[src/rtl/alu_sequencer_pkg.sv]
// Shared opcode codes and sequencer state encodings for the ALU sequencer.
// Imported by the sequencer and by decode logic that issues ALU commands.
package alu_sequencer_pkg;

  localparam logic [3:0] OP_ADD = 4'd1;
  localparam logic [3:0] OP_SUB = 4'd2;
  localparam logic [3:0] OP_AND = 4'd3;
  localparam logic [3:0] OP_OR  = 4'd4;
  localparam logic [3:0] OP_XOR = 4'd5;
  localparam logic [3:0] OP_INC = 4'd6;
  localparam logic [3:0] OP_CLR = 4'd7;
  localparam logic [3:0] OP_NOT = 4'd8;
  localparam logic [3:0] OP_LD  = 4'd9;
  localparam logic [3:0] OP_MAX = 4'd9;

  typedef enum logic [1:0] {
    IDLE = 2'd0,
    EXEC = 2'd1,
    RESP = 2'd2
  } state_t;

  function automatic logic op_legal(input logic [3:0] op);
    return (op != 4'd0) && (op <= OP_MAX);
  endfunction

endpackage

[src/rtl/alu_sequencer.sv]
// Accumulator owner that sequences the external 8-bit ALU per command.
// Optional zero flag output enabled by defining ALU_SEQ_ZFLAG_EN.
module alu_sequencer
  import alu_sequencer_pkg::*;
#(
  parameter int         SETTLE_CYCLES = 1,
  parameter logic [7:0] AC_RESET      = 8'h00
) (
  input  logic        clk,
  input  logic        rst_n,
  input  logic        cmd_valid,
  output logic        cmd_ready,
  input  logic [3:0]  cmd_op,
  input  logic [7:0]  cmd_data,
  output logic [6:0]  alus,
  output logic [15:0] bus_out,
  output logic [7:0]  ac,
  input  logic [7:0]  alu_dout,
  output logic        rsp_valid,
  input  logic        rsp_ready,
  output logic [7:0]  rsp_data,
`ifdef ALU_SEQ_ZFLAG_EN
  output logic        rsp_err,
  output logic        zflag
`else
  output logic        rsp_err
`endif
);

  localparam logic [3:0] LAST = 4'(SETTLE_CYCLES - 1);

  state_t     state;
  state_t     nxt;
  logic [3:0] cnt;
  logic       acc;
  logic       legal;
  logic       done;

  assign cmd_ready = (state == IDLE);
  assign acc       = cmd_valid && (state == IDLE);
  assign legal     = op_legal(cmd_op);
  assign done      = (state == EXEC) && (cnt == LAST);

  always_ff @(posedge clk or negedge rst_n) begin
    if (!rst_n) state <= IDLE;
    else        state <= nxt;
  end

  always_comb begin
    nxt = state;
    case (state)
      IDLE: if (acc) nxt = legal ? EXEC : RESP;
      EXEC: if (done) nxt = RESP;
      RESP: if (rsp_ready) nxt = IDLE;
      default: nxt = IDLE;
    endcase
  end

  // alus/bus are registered so the ALU sees a glitch-free select
  always_ff @(posedge clk or negedge rst_n) begin
    if (!rst_n) begin
      ac        <= AC_RESET;
      alus      <= 7'd0;
      bus_out   <= 16'h0;
      cnt       <= 4'd0;
      rsp_valid <= 1'b0;
      rsp_data  <= 8'h00;
      rsp_err   <= 1'b0;
    end else begin
      if (acc && legal) begin
        alus    <= {3'b000, cmd_op};
        bus_out <= {8'h00, cmd_data};
        cnt     <= 4'd0;
      end
      if (acc && !legal) begin
        rsp_valid <= 1'b1;
        rsp_err   <= 1'b1;
        rsp_data  <= ac;
      end
      if (state == EXEC) begin
        cnt <= cnt + 4'd1;
        if (done) begin
          ac        <= alu_dout;
          rsp_data  <= alu_dout;
          rsp_err   <= 1'b0;
          rsp_valid <= 1'b1;
          alus      <= 7'd0;
          bus_out   <= 16'h0;
        end
      end
      if (state == RESP && rsp_ready) rsp_valid <= 1'b0;
    end
  end

`ifdef ALU_SEQ_ZFLAG_EN
  always_ff @(posedge clk or negedge rst_n) begin
    if (!rst_n)    zflag <= 1'b0;
    else if (done) zflag <= (alu_dout == 8'h00);
  end
`endif

endmodule
[config.mk]
export PLATFORM = ihp-sg13g2
export DESIGN_NAME = alu_sequencer
export DESIGN_NICKNAME = d
export VERILOG_FILES = /design/src/rtl/alu_sequencer_pkg.sv /design/src/rtl/alu_sequencer.sv
export SDC_FILE = /design/constraint.sdc
export NUM_CORES = 1
export LEC_CHECK = 0
export BUFFER_PORTS_ARGS = -buffer_cell sg13g2_buf_2
export CAP_MARGIN = 20
export CELL_PAD_IN_SITES_DETAIL_PLACEMENT = 1
export CELL_PAD_IN_SITES_GLOBAL_PLACEMENT = 2
export CORE_UTILIZATION = 34
export DETAILED_ROUTE_END_ITERATION = 10
export PLACE_DENSITY = 0.92
export SYNTH_ARGS = -nofsm -noshare
export SYNTH_HDL_FRONTEND = slang
export SYNTH_SLANG_ARGS = --single-unit
export TNS_END_PERCENT = 30
[constraint.sdc]
create_clock -name clk -period 1.2 [get_ports clk]
set_input_delay 0.18 -clock clk [delete_from_list [all_inputs] [get_ports clk]]
set_output_delay 0.18 -clock clk [all_outputs]
set_load 0.1 [all_outputs]
## Word-level counts from Yosys, hierarchy flattened

Index checks and enable logic that the tools add are counted.

| word-level totals | value |
|---|---|
| input port bits | 24 |
| latch bits | 0 |
| RAM bits | 0 |
| bits in read-only memories | 0 |
| output and inout bits | 42 |
| register bits | 47 |
| memories kept | 0 |

| cells by class | value |
|---|---|
| order comparisons | 1 |
| multiply operators | 0 |
| shift-type cells | 0 |
| muxes and demuxes | 23 |
| reduce and logical (&&, ||, !) cells | 13 |
| divide/modulo/power cells | 0 |
| equality and inequality tests | 5 |
| bitwise operators | 0 |
| $add $sub $neg | 1 |

Operator list:

| operator | number |
|---|---|
| 16-bit 2-to-1 mux | 3 |
| 8-bit 2-to-1 mux | 3 |
| 7-bit 2-to-1 mux | 3 |
| 2-bit 2-to-1 mux | 4 |
| 4-bit 2-to-1 mux | 2 |
| 1-bit 2-to-1 mux | 7 |
| 1-bit logical AND | 6 |
| 2-bit one-hot mux with 3 select lines | 1 |
| 4-bit by 1-bit adder with 4-bit output (second input constant) | 1 |
| 4-bit <= comparator (second input constant) | 1 |
| 4-bit zero test | 1 |
| 2-bit != test (second input constant) | 2 |
| 4-bit nonzero test | 1 |
| 3-bit AND reduction | 1 |
| 2-bit by 1-bit == test with 1-bit output (second input constant) | 1 |
| 2-bit == test (second input constant) | 1 |
| 2-bit zero test | 1 |
| 2-bit by 1-bit != test with 1-bit output (second input constant) | 1 |
| 2-bit AND reduction | 1 |
| 2-bit nonzero test | 1 |
| 1-bit zero test | 1 |

## Logic depth before layout (Yosys ltp)

Gate-level depths: netlist (run 1).

| logic depth | value |
|---|---|
| depth in word-level cells | 8 |
| gate-level depth with buffers | 6 |
| depth with buffers taken out | 4 |

## Least setup slack after synthesis (run 1)

Ideal clock, no wire load.

| timing | value |
|---|---|
| path kind | flip-flop to flip-flop |
| start point | reg state[1] |
| end point | reg rsp_valid |
| stages on the path, launching flop included | 6 |
| arrival time | 0.911 ns |
| data required time | 1.073 ns |
| slack | 0.162 ns |
| path buffers | 1 |
| path through | dfrbpq_1 -> nor2_1 -> buf_2 -> nand2_2 -> nand2b_1 -> a22oi_1 |

| between the ends | value |
|---|---|
| longest elaborated chain between the ends | 7 |

Ends and longest elaborated chain:

| item | line | text |
|---|---|---|
| from (decl) | alu_sequencer.sv:32 | `state_t state;` |
| from (signal assigned) | alu_sequencer.sv:46 | `else state <= nxt;` |
| 2-bit zero test (*) | n/a |  |
| named net cmd_ready | alu_sequencer.sv:12 | `output logic cmd_ready,` |
| 1-bit logical AND (*) | alu_sequencer.sv:40 | `assign acc = cmd_valid && (state == IDLE);` |
| 1-bit logical AND (*) | alu_sequencer.sv:75 | `if (acc && !legal) begin` |
| 1-bit 2-to-1 mux (*) | alu_sequencer.sv:75 |  |
| 1-bit 2-to-1 mux | alu_sequencer.sv:82 | `if (done) begin` |
| 1-bit 2-to-1 mux (*) | alu_sequencer.sv:80 | `if (state == EXEC) begin` |
| 1-bit 2-to-1 mux (*) | alu_sequencer.sv:91 | `if (state == RESP && rsp_ready) rsp_valid <= 1'b0;` |
| to (signal assigned) | alu_sequencer.sv:76 | `rsp_valid <= 1'b1;` |
| to (signal assigned) | alu_sequencer.sv:86 | `rsp_valid <= 1'b1;` |
| to (signal assigned) | alu_sequencer.sv:91 |  |
| to (decl) | alu_sequencer.sv:19 | `output logic rsp_valid,` |

Mark *: on every way through the listed nets, which the timed path passes. The rest lies on a longest branch.
A chain may end at the register's enable or synchronous reset.

## Worst setup path in the final report (run 1)

| timing | value |
|---|---|
| start point | reg state[0] |
| end point | out cmd_ready |

| between the ends | value |
|---|---|
| longest elaborated chain between the ends | 1 |

Ends and longest elaborated chain:

| item | line | text |
|---|---|---|
| 2-bit zero test | alu_sequencer.sv:39 | `assign cmd_ready = (state == IDLE);` |
| to (decl) | alu_sequencer.sv:12 |  |

No other way between the ends.

==> results of run 1 <==
-- power by group --
group	switching (mW)	internal, mW
Sequential	0.201	2.83
Clock	0.335	0.278
Combinational	2.21	0.611
Total	2.75	3.72
-- cell families (layout without fill, tap and decap cells) --
kind of cell              Yosys count  after routing  share of synthesized area [%]
DFF                                47             47                           61.7
xor gates and xnor gates            1              1                          0.389
and+or+nand+nor                    74             74                           17.8
buffers and inverters              23            118                           6.23
AOI/OAI and AO/OA                  55             55                           13.9
-- area by class of cell --
class,instances,area share (%)
flip-flops and latches,47,50.7
inverters,10,1.20
repair buffers,98,18.7
clock buffers,9,2.88
multi-input cells,130,26.3
clock inverters,1,0.120
-- per-layer routing --
metal / global-route usage, % / routed length [um]
Metal5: 0 / 0
Metal4: 0 / 30
Metal3: 8.59 / 3280
Metal2: 15.5 / 4680
-- worst min-delay path by stage --
stage	from	endpoint
2_1_floorplan	rst_n	ac[0]$_DFFE_PN0P_
3_3_place_gp	bus_out[15]$_DFF_PN0_	bus_out[15]$_DFF_PN0_
3_5_place_dp	bus_out[11]$_DFF_PN0_	bus_out[11]$_DFF_PN0_
5_1_grt	cmd_data[1]	bus_out[1]$_DFF_PN0_
4_1_cts	cmd_data[7]	bus_out[7]$_DFF_PN0_
6_report	cmd_data[7]	bus_out[7]$_DFF_PN0_
-- state kept, by name (all words and copies together), names as in the netlist --
register   cells
rsp_valid      1
rsp_err        1
cnt            4
ac             8
rsp_data       8
alus           7
state          2
bus_out       16
-- placed cells by master, fill, tap and decap left out, drive strengths merged, types with 7 or more instances in the layout --
cell	instances
buf	107
dfrbpq	47
nand2	35
a21oi	25
o21ai	20
and2	14
inv	11
a22oi	10
and3	8
nor2	7
-- what timing repair did --
| action | CTS | global route |
|---|---|---|
| setup endpoints to repair | 1 | 13 |
| pin swaps | 0 | 2 |
| hold endpoints to repair | 0 | 0 |
| gates resized for setup | 1 | 2 |
| setup buffers | 0 | 2 |
| hold buffers | 0 | 0 |
-- through the flow --
stage	worst slack, ns	util (%)	cell area (um^2)	instances	hold slack [ns]
floorplan	0.162	-	3730	200	0.277
detailed placement	0.0409	41.2	4380	283	0.264
finish	0.0868	42.7	4540	295	0.120
global route	0.00695	42.7	4540	295	0.104
CTS	0.0245	42.5	4520	293	0.114
global placement	0.0715	41.2	4380	283	0.264
-- critical path: stages (launching register included) --
cell and delay (ns):
dfrbpq_1 0.22, nor2_1 0.14, buf_2 0.16, buf_4 0.18
==> results.toml, run 1 <==
[floorplanning]
fp.dieW_um = 140
num_io_pins = 66
die_h_um = 140
die_area_um2 = 19500
rows = 27
core_area_um2 = 10600
start_util_pct = 35.1
nWellTaps = 0

[worst_setup_path]
path_max_fanout = 5
crit_type = "register to output pin"
crit_start = "state[0]$_DFFE_PN0P_"
r2r_cells = 6
reg2reg_slack_ns = 0.11
end_kind = "output pin"
rr_endpoint = "rsp_data[6]$_DFF_PN0_"
worstPathRequired_ns = 1.02
crit_path_start_kind = "register"
crit_path_end = "cmd_ready"
r2r-start = "state[0]$_DFFE_PN0P_"
cp_data_arrival_time_ns = 0.93

[final_layout]
nets = 320
drive_gt1_share_pct = 29.5
multi_input_area_um2 = 1200
ff_latch_area_um2 = 2300
num-fill-cells = 748
area_growth_pct = 21.6
diodes = 0

[power]
power_mw = 6.47
peakVddDrop_v = 0.0116
powerDensity_nw_per_um2 = 1430
leakagePower_nw = 377

[clock_network]
cts_sinks = 47
cts_buffers = 9
clk_latency_ns = 0.23
clockRootBuffer = "buf_4"
cts_buffer_depth = 2
cts_tree = "done"
htree_num_levels = 3
clk_pin_slew_ns = 0.05

[synth]
yosys-top-cells-area = "dfrbpq_1 62%, nand2_1 6.2%, a21oi_1 6.1%, o21ai_1 4.9%, and2_1 3.4%"
ys_ff_latch = 47
syn_avg_cell_area_um2 = 18.7
syn_nets = 224
synth_commonest_cells = "47 x dfrbpq_1, 32 x nand2_1, 25 x a21oi_1"
synth_largest_area_cell = "dfrbpq_1"
ys_seq_area_share_pct = 61.7
yosysWarnings = 1
synth_cells = 200
synth_top_area_share_pct = 61.7
yosysMostFrequentCell = "dfrbpq_1"
ys_types = 23
synth_ff_type = "dfrbpq_1"
syn-cell-area_um2 = 3730

[global_route]
antenna_found_initial = 0
grtUsageTotal_pct = 5.81
grt_start_max_net_pins = 9
grt_pass1_wl_um = 12600
grt_pass1_vias = 1864
overflow = 0

[timing]
fmax_mhz = 898
period_share_pct = 92.8
post-route-min-period_ns = 1.11
tightest_slew_ns = 0.271
clock_skew_ns = 0.00628
relSlewSlack_pct = 89.2
finalHoldViolations = 0
tns_ns = 0
drv_slew = 0
drv_fanout = 0
setup_viol = 0
grt_setup_unrepaired = "no"

[route]
num_vias = 1682
vias_per_cell = 5.70
drc_errors = 0
wl_per_cell_um = 27.1
drt_iter0_drc = 123
postRouteAntennaNets = 0
drtPass1Iterations = 4
routed_wl_um = 7990

[placed_design]
hpwl_um = 6380
port_buffers = 65
place_congestion = 0.506

[run]
drv_cap = 0

[min_path]
hp-class = "primary input to register"
hold_depth = 3

[status]
status = "finished clean"
(Power assumes the default switching activity.)
==> run 2, diff against run 1 <==
--- a/constraint.sdc
+++ b/constraint.sdc
@@ -3,2 +3,2 @@
 set_output_delay 0.18 -clock clk [all_outputs]
-set_load 0.1 [all_outputs]
+set_load 0.02 [all_outputs]
==> run 2 against run 1 <==
  * Power fell by 20%
  * Sequential power about the same
  * Clock skew increased by 0.0014 ns
  * Setup slack improved by 0.013 ns
  * Flip-flop and latch count is the same
  * Critical endpoint is now rsp_data[6]$_DFF_PN0_
  * Largest cell class unchanged
  * Largest power group unchanged
  * Highest routed layer unchanged
==> results.toml, run 2 (synthesized netlist as in run 1, its figures left out) <==
[route]
vias_per_cell = 5.80
postRouteAntennaNets = 0
wl_per_cell_um = 27.8
drtPass1Iterations = 4
drt_iter0_drc = 89
num_vias = 1705
drc_errors = 0
routed_wl_um = 8160

[clock_network]
post-cts-setup-buffers = 0
cts_buffer_depth = 2
cts_hold_buf = 0
cts_buffers = 9
htree_num_levels = 3
cts_tree = "done"
clockRootBuffer = "buf_4"
clk_pin_slew_ns = 0.05
clk_latency_ns = 0.24
cts_sinks = 47

[global_route]
antenna_found_initial = 0
grt_pass1_vias = 1861
grt_start_max_net_pins = 9
grtUsageTotal_pct = 5.94
grt_pass1_wl_um = 12700
overflow = 0

[timing]
post-route-min-period_ns = 1.10
clock_skew_ns = 0.00763
finalHoldViolations = 0
tightest_slew_ns = 0.285
period_share_pct = 91.6
grt_setup_unrepaired = "no"
drv_fanout = 0
holdWs_ns = 0.114
fmax_mhz = 909
setup_viol = 0
drv_slew = 0
relSlewSlack_pct = 88.6
tns_ns = 0

[power]
peakVddDrop_v = 0.00625
leakagePower_nw = 381
powerDensity_nw_per_um2 = 1140

[final_layout]
largest_register_ffs = 16
area_growth_pct = 21.4
diodes = 0
nets = 319
final_common_cell = "buf_2"
top_regs = "bus_out: 16 flops, ac: 8 flops, rsp_data: 8 flops"
num-fill-cells = 742
largest-register = "bus_out"
final_cell_mix = "72 x buf_2, 46 x dfrbpq_1, 32 x nand2_1, 25 x a21oi_1, 25 x buf_1"
drive_gt1_share_pct = 29.9

[run]
drv_cap = 0

[floorplanning]
core_area_um2 = 10600
die_area_um2 = 19500
num_io_pins = 66
rows = 27
die_h_um = 140
nWellTaps = 0
start_util_pct = 35.1
fp.dieW_um = 140

[placed_design]
place_congestion = 0.506
port_buffers = 65
hpwl_um = 6400

[worst_setup_path]
end_kind = "register"
crit_path_start_kind = "register"
worstPathRequired_ns = 1.30
path_max_fanout = 8
reg2reg_slack_ns = 0.10
cp_data_arrival_time_ns = 1.20
crit_type = "register to register"

[status]
status = "finished clean"

[min_path]
hp-class = "primary input to register"
-- run 2: cell types whose count changed in the layout (fill, tap and decap cells not counted) --
cell,change
buf_4,-1
dfrbpq_1,-1
dfrbpq_2,+1
nor2_1,-1
nor2_2,+1
-- run 2: final cells by class --
cell class | count | area (um^2) | share of cell area, %
multi-input cells | 130 | 1200 | 26.5
inverters | 10 | 54.4 | 1.20
clock buffers | 9 | 131 | 2.88
clock inverters | 1 | 5.44 | 0.120
flip-flops and latches | 47 | 2300 | 50.9
repair buffers | 97 | 835 | 18.4
-- run 2: where the power goes --
part	total [mW]	internal (mW)	switching, mW
Clock	0.619	0.278	0.340
Sequential	3.04	2.83	0.204
Combinational	1.50	0.591	0.908
Total	5.15	3.70	1.45
-- run 2: stage by stage --
| stage | setup WS [ns] | instance area, um^2 | util [%] | total power, mW | instances |
|---|---|---|---|---|---|
| 3_5_place_dp | 0.0455 | 4380 | 41.2 | 4.57 | 284 |
| 6_report | 0.100 | 4530 | 42.6 | 5.15 | 294 |
| 2_1_floorplan | 0.244 | 3730 | - | 3.96 | 200 |
| 5_1_grt | 0.00393 | 4530 | 42.6 | 5.46 | 294 |
| 4_1_cts | 0.00401 | 4520 | 42.5 | 5.20 | 294 |
| 3_3_place_gp | 0.106 | 4380 | 41.2 | 4.51 | 284 |
-- run 2: path summary, 6_finish.rpt --
path / startpoint / to / depth (start not counted)
max: cnt[0]$_DFFE_PN0P_ / rsp_data[6]$_DFF_PN0_ / 6
min: cmd_data[7] / bus_out[7]$_DFF_PN0_ / 3
max reg2reg: cnt[0]$_DFFE_PN0P_ / rsp_data[6]$_DFF_PN0_ / 6
max in group asynchronous: rst_n / alus[2]$_DFF_PN0_ / 3
min reg2reg: bus_out[10]$_DFF_PN0_ / bus_out[10]$_DFF_PN0_ / 1
min in group asynchronous: rst_n / bus_out[12]$_DFF_PN0_ / 1
-- run 2: critical path, cell delays in order, from the launching register on --
cell and delay, ns:
dfrbpq_1 0.22, nor4_2 0.22, and2_1 0.14, buf_2 0.12, buf_2 0.13, a21oi_1 0.05
a22oi_1 0.09
-- run 2: layer usage --
metal,up-vias,share of wire (%),track usage (%),wire (um)
Metal3,23,41,8.88,3350
Metal5,-,0,0,0
Metal2,779,58,15.7,4720
Metal4,0,1.1,0,86
Metal1,903,-,-,-
-- run 2: timing repair --
| action | in CTS | in global routing |
|---|---|---|
| resized for setup | 1 | 3 |
| endpoints found under the hold margin | 0 | 0 |
| endpoints found under the setup margin | 1 | 14 |
